`src/rtl/uart_tx_sched.sv`:
```
// Round-robin scheduler sharing one uart_tx among NUM_REQ byte sources.
// It captures the winning byte and issues the ld_tx_datareg -> byte_ready -> t_byte
// pulses. It then holds the transmitter for one frame time before it arbitrates again.
//
// state | meaning
// ------+-------------------------------------------------------------
// IDLE  | waiting for a pending request while tx_hold is low
// LOAD  | byte captured; ld_tx_datareg and req_ack pulse this cycle
// READY | byte_ready pulses this cycle
// START | t_byte pulses this cycle; frame counter gets loaded
// WAIT  | frame in flight; frame_done pulses in the last cycle
module uart_tx_sched #(
    parameter int NUM_REQ      = 4,
    parameter int FRAME_CYCLES = 10
) (
    input  logic                   clk,
    input  logic                   reset_,
    input  logic [NUM_REQ-1:0]     req_valid,
    input  logic [8*NUM_REQ-1:0]   req_data,
    input  logic                   tx_hold,
    output logic [NUM_REQ-1:0]     req_ack,
    output logic [7:0]             data_bus,
    output logic                   ld_tx_datareg,
    output logic                   byte_ready,
    output logic                   t_byte,
    output logic                   busy,
    output logic                   frame_done
);

    localparam int PTR_W = $clog2(NUM_REQ);
    localparam int CNT_W = $clog2(FRAME_CYCLES);

    typedef enum logic [2:0] {
        IDLE  = 3'd0,
        LOAD  = 3'd1,
        READY = 3'd2,
        START = 3'd3,
        WAIT  = 3'd4
    } state_t;

    state_t             state_q, state_d;
    logic [PTR_W-1:0]   rr_ptr_q, rr_ptr_d;
    logic [CNT_W-1:0]   cnt_q, cnt_d;
    logic [NUM_REQ-1:0] req_ack_q, req_ack_d;
    logic [7:0]         data_bus_q, data_bus_d;
    logic               ld_q, ld_d;
    logic               br_q, br_d;
    logic               tb_q, tb_d;
    logic               busy_q, busy_d;
    logic               fd_q, fd_d;

    logic               found;
    logic [PTR_W-1:0]   win;
    logic [7:0]         win_byte;
    logic [NUM_REQ-1:0] win_onehot;
    int                 idx;

    // Pick the first pending requester at or after rr_ptr, wrapping around.
    always_comb begin
        found      = 1'b0;
        win        = '0;
        win_byte   = 8'h00;
        win_onehot = '0;
        idx        = 0;
        for (int i = 0; i < NUM_REQ; i++) begin
            idx = int'(rr_ptr_q) + i;
            if (idx >= NUM_REQ) idx = idx - NUM_REQ;
            if (!found && req_valid[idx]) begin
                found = 1'b1;
                win   = PTR_W'(idx);
            end
        end
        for (int i = 0; i < NUM_REQ; i++) begin
            if (win == PTR_W'(i)) begin
                win_byte      = req_data[8*i +: 8];
                win_onehot[i] = 1'b1;
            end
        end
    end

    // Next-state and next-output logic; every output is registered from its _d.
    always_comb begin
        state_d    = state_q;
        rr_ptr_d   = rr_ptr_q;
        cnt_d      = cnt_q;
        req_ack_d  = '0;
        data_bus_d = data_bus_q;
        ld_d       = 1'b0;
        br_d       = 1'b0;
        tb_d       = 1'b0;
        fd_d       = 1'b0;
        case (state_q)
            IDLE: begin
                if (!tx_hold && found) begin
                    state_d    = LOAD;
                    data_bus_d = win_byte;
                    req_ack_d  = win_onehot;
                    ld_d       = 1'b1;
                    rr_ptr_d   = (win == PTR_W'(NUM_REQ - 1)) ? '0 : win + 1'b1;
                end
            end
            LOAD: begin
                state_d = READY;
                br_d    = 1'b1;
            end
            READY: begin
                state_d = START;
                tb_d    = 1'b1;
            end
            START: begin
                state_d = WAIT;
                cnt_d   = CNT_W'(FRAME_CYCLES - 1);
            end
            WAIT: begin
                if (cnt_q == '0) begin
                    state_d = IDLE;
                end else begin
                    cnt_d = cnt_q - 1'b1;
                    // frame_done is registered, so raise it on the way into the zero count.
                    fd_d  = (cnt_q == CNT_W'(1));
                end
            end
            default: state_d = IDLE;
        endcase
        busy_d = (state_d != IDLE);
    end

    // State and output registers with synchronous active-high reset.
    always_ff @(posedge clk) begin
        if (reset_) begin
            state_q    <= IDLE;
            rr_ptr_q   <= '0;
            cnt_q      <= '0;
            req_ack_q  <= '0;
            data_bus_q <= 8'h00;
            ld_q       <= 1'b0;
            br_q       <= 1'b0;
            tb_q       <= 1'b0;
            busy_q     <= 1'b0;
            fd_q       <= 1'b0;
        end else begin
            state_q    <= state_d;
            rr_ptr_q   <= rr_ptr_d;
            cnt_q      <= cnt_d;
            req_ack_q  <= req_ack_d;
            data_bus_q <= data_bus_d;
            ld_q       <= ld_d;
            br_q       <= br_d;
            tb_q       <= tb_d;
            busy_q     <= busy_d;
            fd_q       <= fd_d;
        end
    end

    assign req_ack       = req_ack_q;
    assign data_bus      = data_bus_q;
    assign ld_tx_datareg = ld_q;
    assign byte_ready    = br_q;
    assign t_byte        = tb_q;
    assign busy          = busy_q;
    assign frame_done    = fd_q;

endmodule

```
`config.mk`:
```
export PLATFORM = asap7
export DESIGN_NAME = uart_tx_sched
export DESIGN_NICKNAME = d
export VERILOG_FILES = /design/src/rtl/uart_tx_sched.sv
export SDC_FILE = /design/constraint.sdc
export NUM_CORES = 1
export LEC_CHECK = 0
export ABC_AREA = 1
export ABC_CLOCK_PERIOD_IN_PS = 341
export BUFFER_PORTS_ARGS = -buffer_cell BUFx3_ASAP7_75t_R
export CAP_MARGIN = 20
export CORE_MARGIN = 1
export CORE_UTILIZATION = 40
export CORNER = BC
export DETAILED_ROUTE_END_ITERATION = 6
export MAX_ROUTING_LAYER = M5
export PLACE_DENSITY = 0.69
export SLEW_MARGIN = 20
export SYNTH_ARGS = -nofsm -noshare
export SYNTH_HDL_FRONTEND = slang
export SYNTH_SLANG_ARGS = --single-unit
```
`constraint.sdc`:
```
# times in ps, capacitances in fF
create_clock -name clk -period 341 [get_ports clk]
set_input_delay 102.3 -clock clk [delete_from_list [all_inputs] [get_ports clk]]
set_output_delay 102.3 -clock clk [all_outputs]
set_load 3 [all_outputs]
```
## Word level (Yosys, flattened, before mapping)

Cells that the tools add are included.

- Flip-flop bits (word level): 26
- Input port bits: 39
- Output and inout port bits: 17

- Bitwise gates (word level): 3
- Order comparisons: 8
- Add/sub/neg operators: 9
- Equality and inequality tests: 9
- Mux-type cells: 41
- Reductions and logical operators: 18

Operator list:

| cell | number |
|---|---|
| $lt 32x4->1 const B | 4 |
| $mux 32 | 4 |
| $mux 8 | 4 |
| $mux 1 | 19 |
| $pmux 3 s5 | 1 |
| $sub 3x3->4 const B | 3 |
| $mux 2 | 5 |
| $ge 3x3->1 const B | 3 |
| $bmux 1 s2 | 4 |
| $pmux 4 s2 | 1 |
| $add 2x2->3 const B | 2 |
| $eq 3x2->1 const B | 2 |
| $mux 3 | 2 |
| $reduce_or 3->1 | 2 |
| $eq 2x2->1 const B | 2 |
| $eq 4x1->1 const B | 1 |
| $logic_and 1x1->1 | 4 |
| $logic_not 1->1 | 4 |
| $logic_not 4->1 | 1 |
| $mux 4 | 1 |
| $reduce_and 2->1 | 2 |
| $sub 2x3->4 const B | 1 |
| $sub 4x1->4 const B | 1 |
| $add 2x1->3 const B | 1 |
| other kinds (12) | 14 |

## Logic depth before layout (Yosys ltp)

Gate-level depths: netlist of run 1.

- Word-level depth: 20
- Gate-level depth with buffers: 14
- Mapped depth without buffers: 12

## Worst setup path before layout of run 1

No wires, ideal clock.

- Kind: input-to-reg
- From: input req_valid[0]
- To: register data_bus_q[1], in the netlist data_bus[1]
- Arrival: 270.1 ps
- Setup slack: 55.6 ps
- Stages on the path: 11
- Path through: INVx1 -> NAND2x1 -> NAND2x2 -> NOR2x1 -> OAI21x1 -> INVx2 -> OAI21x1 -> BUFx6f -> AND3x1 -> NOR2x1 -> AOI21x1

- Cells in the longest elaborated chain, start to end: 18

Ends and longest elaborated chain:

| what | RTL line | text |
|---|---|---|
| from (decl) | 18 | `input logic [NUM_REQ-1:0] req_valid,` |
| $bmux 1 s2 | 68 | `if (!found && req_valid[idx]) begin` |
| $mux 1 (implied by the code) (2 in series) | 68 |  |
| $mux 1 | 68 |  |
| $logic_not 1->1 | 68 |  |
| $logic_and 1x1->1 | 68 |  |
| $mux 1 | 68 |  |
| $logic_not 1->1 | 68 |  |
| $logic_and 1x1->1 | 68 |  |
| $mux 1 | 68 |  |
| $logic_not 1->1 | 68 |  |
| $logic_and 1x1->1 | 68 |  |
| $mux 2 | 68 |  |
| $logic_not 2->1 | 74 | `if (win == PTR_W'(i)) begin` |
| $mux 8 (4 in series) | 74 |  |
| to (signal assigned) | 146 | `data_bus_q <= data_bus_d;` |
| to (decl) | 45 | `logic [7:0] data_bus_q, data_bus_d;` |

Parallel ways exist; a longest one is shown, timed or not. The select of a mux whose other input is x is not followed.
A chain may end at the register's enable or synchronous reset.

## Worst setup path after layout of run 1

- From: register rr_ptr_q[0]
- To: register data_bus_q[0], in the netlist data_bus[0]

- Cells in the longest elaborated chain, start to end: 20

Ends and longest elaborated chain:

| what | RTL line | text |
|---|---|---|
| from (decl) | 42 | `logic [PTR_W-1:0] rr_ptr_q, rr_ptr_d;` |
| from (signal assigned) | 143 | `rr_ptr_q <= rr_ptr_d;` |
| branches (longest 20 deep; another with $sub 3x3->4) | n/a |  |

Parallel ways; which one is timed is not known. The select of a mux whose other input is x is not followed.

==> impl_metrics.toml, run 1 <==
[outcome]
outcome = "finished clean"

[yosys]
synth-seq-cells = 26
postSynthCellCount = 237
synth.yosys.seq_area_share_pct = 26.9
syn_avg_cell_area_um2 = 0.119
syn_area_um2 = 28.2
synth_cell_type_count = 29
syn-num-nets = 276
synth.yosys.warnings = 1

[detailed_routing]
vias_per_cell = 5.74
m3WireLength_um = 259
postRouteWirelength_um = 521
detail_route.wirelength.m2_um = 205
final_antenna_net_count = 0
drt_drc_violations_left = 0
drt-initial-drc-count = 21
detailroute.via_count = 2013
route.detailed.wl_per_inst_um = 1.48
detailedRoute.firstPassIterationCount = 2
routed-wl-m4_um = 32

[power]
powerDensity_mw_per_mm2 = 20300
max-vdd-ir-drop_mv = 4.08
power.leakage_uw = 0.0212

[place]
placement.setup.worst_slack_ps = 29.6
post-dp-hpwl_um = 438
finalWeightedCongestion = 0.529
buffer_ports.inserted = 55

[clocking]
cts_htree_levels = 1
post_cts_resize_count = 0
tritoncts = "done"
number_of_clock_buffers_inserted_by_tritoncts = 3
clock_sinks = 26
cts.root.buffer_cell = "BUFx2"
holdBufCountCts = 0
clk-insertion-delay-late_ps = 38
clk_transition_reported_paths_ps = 34
postCtsSetupRepairBufs = 0
clk_path_buf_depth = 2

[timing]
tightestPinTransition_ps = 121
timing.final.hold_violations = 0
finalHoldWorstSlack_ps = 43.5
timing.final.crit_share_pct = 84.9
setup_tns_after_final_layout_ps = 0
report.final.slew_viol_count = 0
fmaxAchievable_ghz = 3.46
final_worst_setup_slack_ps = 51.6
fin_worst_skew_ps = 3.61
rsz0062_at_grt = "no"
timing.slew.headroom_pct = 62.2
setup_viol_count_final = 0
period_minus_slack_ps = 289

[worst_setup_path]
cp_slowest_cell = "DFFHQNx1"
critPathKind = "flop to flop"
cp-end-kind = "flop"
cpPeakStageDelay_ps = 66
critical_path_arrival_ps = 318
critical_path.cell_chain = "BUFx3 > NAND2x1 > NAND2x1 > NOR2x1 > AOI21x1 > NOR2x1 > AOI21x1 > BUFx3 > NAND3x1 > NAND2x1 > NOR2x1 > AOI21x1"
timing.critical_path.fanout_max = 11
worst_ep_required_time_ps = 369
crit_path_start_kind = "flop"

[layout]
drive_above_1_share_pct = 30.9
inserted_diodes = 0
final_nets = 331
flow.area_growth_from_synthesis_pct = 21.5

[global_route]
maximum_number_of_pins_on_one_net_before_global_route_repair = 19
via_count_of_the_first_global_routing_pass = 2022
groute.usage.overall_pct = 8.00
global_route_wire_length_before_repair_um = 893
overflow = 0

[floorplan]
num_io_pins = 56
fp.dieH_um = 10.4
floorplan.initialDensity_pct = 41.6
floorplan.die.width_um = 10.4
row_count = 30
dieArea_um2 = 108
core_area_um2 = 67.8

[worst_hold_path]
worst_hold_path_type = "flop to flop"

[job]
max_cap_violations = 0
-- layer usage --
layer	part of all wire (%)	GRT usage [%]
M6	0	-
M4	6.1	1.55
M7	0	-
M2	39	13.7
M5	4.6	1.65
M3	50	12.8
-- report_power, final --
| part | switching (µW) | leakage [µW] | internal (µW) |
|---|---|---|---|
| registers | 15.7 | 0.00423 | 149 |
| clock network | 37.0 | 0.000179 | 13.9 |
| logic | 314 | 0.0168 | 166 |
-- worst paths after layout --
path                                 start                        to  slack (ps)  cells past startpoint
setup / recovery  rr_ptr_q[0]$_SDFFE_PP0P_  data_bus[0]$_SDFFE_PP0P_          52                     12
hold / removal       cnt_q[1]$_SDFFE_PP0P_     frame_done$_SDFF_PP0_          44                      1
setup reg to reg  rr_ptr_q[0]$_SDFFE_PP0P_  data_bus[0]$_SDFFE_PP0P_          52                     12
hold reg to reg      cnt_q[1]$_SDFFE_PP0P_     frame_done$_SDFF_PP0_          44                      1
-- cell type report --
cell class / count / area (µm²)
Multi-Input combinational cell: 168 / 18.0
Timing Repair Buffer: 58 / 5.07
Clock inverter: 1 / 0.0729
Clock buffer: 3 / 0.219
Sequential cell: 26 / 7.58
Fill cell: 388 / 33.5
Inverter: 35 / 1.63
Tap cell: 60 / 1.75
-- Yosys cell counts (all sizes together) --
cell type / n / area (µm²)
AO21: 15 / 1.31
NAND2: 38 / 3.56
OA211: 2 / 0.233
AOI21: 24 / 2.80
BUF: 8 / 1.05
NAND3: 20 / 3.34
INV: 35 / 1.63
AND5: 1 / 0.117
AND2: 9 / 0.846
DFFHQN: 26 / 7.58
AOI211: 1 / 0.175
AND3: 13 / 1.14
NOR2: 28 / 2.51
OR2: 2 / 0.175
OA21: 5 / 0.510
OAI21: 8 / 0.933
NOR3: 1 / 0.160
XOR2: 1 / 0.160
-- flip-flops by register name, indices dropped and copies added (netlist names) --
register       cells
state_q            3
busy               1
frame_done         1
ld_tx_datareg      1
data_bus           8
byte_ready         1
t_byte             1
cnt_q              4
req_ack            4
rr_ptr_q           2
-- cells in the final DEF (no fill, tap or decap), types with 2 or more instances in the layout --
master and n:
BUFx3 58, NAND2x1 34, INVx1 32, NOR2x1 27, DFFHQNx1 26, AOI21x1 24
NAND3x1 19, AO21x1 15, AND3x1 13, AND2x2 8, OAI21x1 8, OA21x2 5
NAND2x2 4, BUFx2 3, OR2x2 2, OA211x2 2, INVx3 2
-- per-stage QoR --
step           std cells  total power (µW)  util (%)  instance area [µm²]
6_report             351               696      50.6                 34.3
5_1_grt              351               725      50.6                 34.3
3_3_place_gp         347               650      50.2                 34.0
3_5_place_dp         347               652      50.2                 34.0
4_1_cts              351               700      50.6                 34.3
2_1_floorplan        237               606         -                 28.2
-- cell families after synthesis --
| logic type | after synthesis | share of synthesized area (%) |
|---|---|---|
| AND/OR/NAND/NOR | 112 | 41.9 |
| AO/OA/AOI/OAI | 55 | 21.1 |
| buffers and inverters | 43 | 9.50 |
| flip-flops | 26 | 26.9 |
| XOR/XNOR | 1 | 0.568 |
-- worst max-delay path, delay by kind of cell (launching register included) --
kind | cells | cell delay, ps
DFF | 1 | 66
AOI/OAI and AO/OA | 3 | 47
buffers and inverters | 2 | 61
and+or+nand+nor | 7 | 101
No activity file was read; power rests on OpenSTA's default activity.
==> run 2, diff against run 1 <==
- ABC_CLOCK_PERIOD_IN_PS: 341 -> 249
- PLACE_DENSITY: 0.69 -> 0.71
- clock period: 341 -> 249 ps (I/O delays scaled with it)
==> impl_metrics.toml, run 2 (synthesis results as in run 1) <==
[outcome]
outcome = "finished clean"

[worst_setup_path]
rr_worst_depth = 14
regToRegStartpoint = "rr_ptr_q[0]$_SDFFE_PP0P_"
cp-end-kind = "flop"
regToRegSetupSlack_ps = 8
timing.critical_path.fanout_max = 6
reg2reg_to = "data_bus[6]$_SDFFE_PP0P_"
critPathKind = "flop to flop"
crit_path_start_kind = "flop"
critical_path_arrival_ps = 273
critical_path.endpoint = "data_bus[6]$_SDFFE_PP0P_"
worst_ep_required_time_ps = 281
crit_start = "rr_ptr_q[0]$_SDFFE_PP0P_"

[clocking]
clk_path_buf_depth = 2
cts_htree_levels = 1
tritoncts = "done"
clock_sinks = 26
cts.root.buffer_cell = "BUFx2"
holdBufCountCts = 0
clk_transition_reported_paths_ps = 34
number_of_clock_buffers_inserted_by_tritoncts = 3
clk-insertion-delay-late_ps = 38

[timing]
tightestPinTransition_ps = 48.4
timing.final.hold_violations = 0
fin_worst_skew_ps = 3.39
timing.slew.headroom_pct = 84.9
setup_viol_count_final = 0
fmaxAchievable_ghz = 4.15
timing.final.crit_share_pct = 96.8
period_minus_slack_ps = 241
setup_tns_after_final_layout_ps = 0
final_worst_setup_slack_ps = 8.00
report.final.slew_viol_count = 0

[floorplan]
dieArea_um2 = 108
core_area_um2 = 67.8
floorplan.die.width_um = 10.4
floorplan.initialDensity_pct = 41.6
fp.dieH_um = 10.4
num_io_pins = 56
row_count = 30

[power]
power.net_switching_uw = 543
combPwrFrac_pct = 73.9
power.switching_fraction_pct = 48.8
max-vdd-ir-drop_mv = 8.48
powerDensity_mw_per_mm2 = 29800
clock_power_share_pct = 6.2
power.leakage_uw = 0.0245
cell_internal_pwr_uw = 569
relative_contribution_of_sequential_cells_to_total_power_pct = 19.8

[detailed_routing]
drt_drc_violations_left = 0
vias_per_cell = 5.70
postRouteWirelength_um = 550
detailedRoute.firstPassIterationCount = 2
final_antenna_net_count = 0
route.detailed.wl_per_inst_um = 1.46
drt-initial-drc-count = 41
detailroute.via_count = 2143

[global_route]
via_count_of_the_first_global_routing_pass = 2134
maximum_number_of_pins_on_one_net_before_global_route_repair = 19
overflow = 0
global_route_wire_length_before_repair_um = 911
groute.usage.overall_pct = 8.13

[layout]
layout.cells.most_common_list = "BUFx3, NAND2x1, INVx1"
drive_above_1_share_pct = 38.6
flow.area_growth_from_synthesis_pct = 32.3
inserted_diodes = 0
largest_register_ff_count = 8
postLayoutCellArea_um2 = 37.4
layout.cells.most_common = "BUFx3"
final_nets = 356

[place]
post-dp-hpwl_um = 456
buffer_ports.inserted = 55
dpl_cell_area_um2 = 36.2
placement.setup.worst_slack_ps = -14.3
finalWeightedCongestion = 0.543

[worst_hold_path]
worst_hold_path_type = "flop to flop"
min_path_cells = 1

[job]
max_cap_violations = 0
## run 2: cell count changes in the layout (fill, tap and decap cells not counted), sizes merged
cell and delta:
BUF +25
## run 2: how the worst min path moves through the flow
stage	from	end	slack [ps]
after floorplan	cnt_q[1]$_SDFFE_PP0P_	frame_done$_SDFF_PP0_	43
after global placement	data_bus[0]$_SDFFE_PP0P_	data_bus[0]$_SDFFE_PP0P_	45
after detailed placement	cnt_q[1]$_SDFFE_PP0P_	frame_done$_SDFF_PP0_	45
after CTS	cnt_q[1]$_SDFFE_PP0P_	frame_done$_SDFF_PP0_	46
after global routing	req_data[3]	data_bus[3]$_SDFFE_PP0P_	47
final	cnt_q[1]$_SDFFE_PP0P_	frame_done$_SDFF_PP0_	45
## run 2: through the flow
step                      utilization [%]  hold slack, ps  std cells  total power [µW]
after floorplan                         -            43.4        237               837
after global placement               53.5            45.5        367               999
after detailed placement             53.5            45.0        367              1000
after CTS                            53.9            46.4        371              1070
after global routing                 55.1            46.7        376              1150
final                                55.1            45.3        376              1110
## run 2: final cells by class
class / count / area, µm²
Fill cell: 356 / 30.4
Multi-Input combinational cell: 168 / 18.2
Timing Repair Buffer: 83 / 7.86
Sequential cell: 26 / 7.58
Tap cell: 60 / 1.75
Inverter: 35 / 1.68
Clock buffer: 3 / 0.219
Clock inverter: 1 / 0.0729
## run 2: per-layer routing
| layer | up-vias | global-route usage [%] | routed length, µm |
|---|---|---|---|
| M1 | 919 | - | - |
| M2 | 1087 | 13.6 | 213 |
| M3 | 103 | 12.8 | 265 |
| M4 | 34 | 1.55 | 34 |
| M5 | 0 | 2.46 | 36 |
| M6 | 0 | - | 0 |
| M7 | - | - | 0 |
## run 2: worst max-delay path, stage by stage (launching register included)
cell and delay, ps:
DFFHQNx1 51, BUFx6f 19, INVx5 9, NAND2x1 13, NAND2x2 11, NAND2x2 12, NAND2x1 14, NAND2x1 13
OAI21x1 13, NOR2x2 16, BUFx6f 19, NAND3x1 8, NAND2x1 11, NOR2x1 9, AOI21x1 9
## run 2: timing repair
item                                    CTS  global route
gates resized for setup                   0            10
endpoints found under the setup margin    0             8
setup buffers                             0             4
## run 2: power by group through the flow
stage / Sequential, µW / Clock (µW) / Combinational, µW
after detailed placement: 226 / 0 / 778
after floorplan: 225 / 0 / 612
after CTS: 220 / 70.7 / 779
after global routing: 222 / 74.0 / 855
after global placement: 227 / 0 / 773
final: 221 / 69.5 / 823
==> run 3, diff against run 2 <==
- PLACE_DENSITY: 0.71 -> 0.66
==> impl_metrics.toml, run 3 (synthesis results as in run 1) <==
[place]
buffer_ports.inserted = 55
finalWeightedCongestion = 0.499
placement.setup.worst_slack_ps = -14.6
place.detailed.instances = 363
post-dp-hpwl_um = 457

[timing]
timing.slew.headroom_pct = 85.4
report.final.slew_viol_count = 0
timing.final.crit_share_pct = 96.6
fmaxAchievable_ghz = 4.16
rsz0062_at_grt = "yes"
period_minus_slack_ps = 241
timing.final.hold_violations = 0
tightestPinTransition_ps = 46.8
fin_worst_skew_ps = 3.44
setup_viol_count_final = 0
final_worst_setup_slack_ps = 8.49

[layout]
final_nets = 349
flow.area_growth_from_synthesis_pct = 29.8
layout.cells.most_common = "BUFx3"
drive_above_1_share_pct = 37.2
final-instance-count-excl-fill = 369
inserted_diodes = 0
layout.cells.most_common_list = "BUFx3, NAND2x1, INVx1"
largest_register_ff_count = 8

[worst_setup_path]
cpPeakStageDelay_ps = 50
cp-end-kind = "flop"
critical_path_arrival_ps = 271
timing.critical_path.mode_cell = "NAND2x1"
worst_path_dominant_cell_family = "simple AND/OR/NAND/NOR gates"
timing.critical_path.fanout_max = 12
cp_slowest_cell = "DFFHQNx1"
critical_path.cell_chain = "BUFx6f > OR2x2 > NAND2x1 > NAND2x1 > NOR2x1 > AO21x1 > NOR2x2 > BUFx6f > NAND3x1 > NAND2x1 > NOR2x1 > AOI21x1"
worst-path-buf-inv = 2
critPathKind = "flop to flop"
worst_ep_required_time_ps = 279
crit_path_start_kind = "flop"

[floorplan]
floorplan.die.width_um = 10.4
floorplan.initialDensity_pct = 41.6
num_io_pins = 56
core_area_um2 = 67.8
row_count = 30
fp.dieH_um = 10.4
dieArea_um2 = 108

[detailed_routing]
detailroute.via_count = 2078
vias_per_cell = 5.63
final_antenna_net_count = 0
m3WireLength_um = 253
route.detailed.wl_per_inst_um = 1.44
detail_route.wirelength.m2_um = 223
drt-initial-drc-count = 24
drt_drc_violations_left = 0
routed-wl-m4_um = 21
detailedRoute.firstPassIterationCount = 3
top_signal_layer_used = "M5"
postRouteWirelength_um = 531

[clocking]
holdBufCountCts = 0
cts.root.buffer_cell = "BUFx2"
number_of_clock_buffers_inserted_by_tritoncts = 3
clk-insertion-delay-late_ps = 37
clk_transition_reported_paths_ps = 32
tritoncts = "done"
clock_sinks = 26
cts_htree_levels = 1
clk_path_buf_depth = 2

[worst_hold_path]
worst_hold_path_type = "flop to flop"

[power]
cell_internal_pwr_uw = 548
power.leakage_uw = 0.0237
clock_power_share_pct = 6.8
max-vdd-ir-drop_mv = 6.09
power.switching_fraction_pct = 48.9
powerDensity_mw_per_mm2 = 29300
combPwrFrac_pct = 72.7
power.total_uw = 1070
relative_contribution_of_sequential_cells_to_total_power_pct = 20.5
power.net_switching_uw = 525

[job]
max_cap_violations = 0

[global_route]
via_count_of_the_first_global_routing_pass = 2054
groute.usage.overall_pct = 8.04
overflow = 0
maximum_number_of_pins_on_one_net_before_global_route_repair = 19
global_route_wire_length_before_repair_um = 897

[outcome]
outcome = "finished clean"
[run 3: final timing paths]
path                                 start                        to  slack [ps]  cells past startpoint
hold reg to reg      cnt_q[1]$_SDFFE_PP0P_     frame_done$_SDFF_PP0_          46                      1
setup / recovery  rr_ptr_q[0]$_SDFFE_PP0P_  data_bus[4]$_SDFFE_PP0P_           8                     12
setup reg to reg  rr_ptr_q[0]$_SDFFE_PP0P_  data_bus[4]$_SDFFE_PP0P_           8                     12
hold / removal       cnt_q[1]$_SDFFE_PP0P_     frame_done$_SDFF_PP0_          46                      1
[run 3: metrics by stage]
step	setup TNS (ps)	instance area, µm²	hold WS (ps)	utilization [%]
after floorplan	0	28.3	43.4	-
after global placement	-109	35.9	45.3	52.9
after detailed placement	-117	35.9	45.2	52.9
after CTS	0	36.2	46.4	53.4
after global routing	-5.66	36.6	47.0	54.0
final	0	36.6	45.9	54.0
[run 3: timing repair]
action                                  CTS  global route
endpoints found under the setup margin    0             8
gates resized for setup                   0             6
setup buffers                             0             1
[run 3: final cells by class]
class                      instances  area, µm²
multi-input combinational        168       18.2
clock buffer                       4      0.335
inverter                          35       1.68
timing repair buffer              76       7.09
fill                             384       31.2
tap                               60       1.75
sequential                        26       7.58
[run 3: routing by layer]
| layer | vias to the layer above | global-route usage [%] |
|---|---|---|
| M1 | 905 | - |
| M7 | - | - |
| M4 | 37 | 0.998 |
| M3 | 81 | 12.5 |
| M6 | 0 | - |
| M5 | 0 | 2.15 |
| M2 | 1055 | 14.3 |
[run 3: worst reg2reg max path: cells and delay by family, from the launching register on]
family | cells | stage delay [ps]
DFF | 1 | 50
buffers and inverters | 2 | 40
AOI/OAI and AO/OA | 2 | 33
and+or+nand+nor | 8 | 111
[run 3: power by group through the flow]
| stage | clock network [µW] | logic, µW | registers [µW] |
|---|---|---|---|
| floorplan | 0 | 612 | 225 |
| global placement | 0 | 763 | 226 |
| detailed placement | 0 | 765 | 227 |
| CTS | 74.2 | 765 | 220 |
| global route | 78.5 | 815 | 222 |
| finish | 73.1 | 780 | 220 |
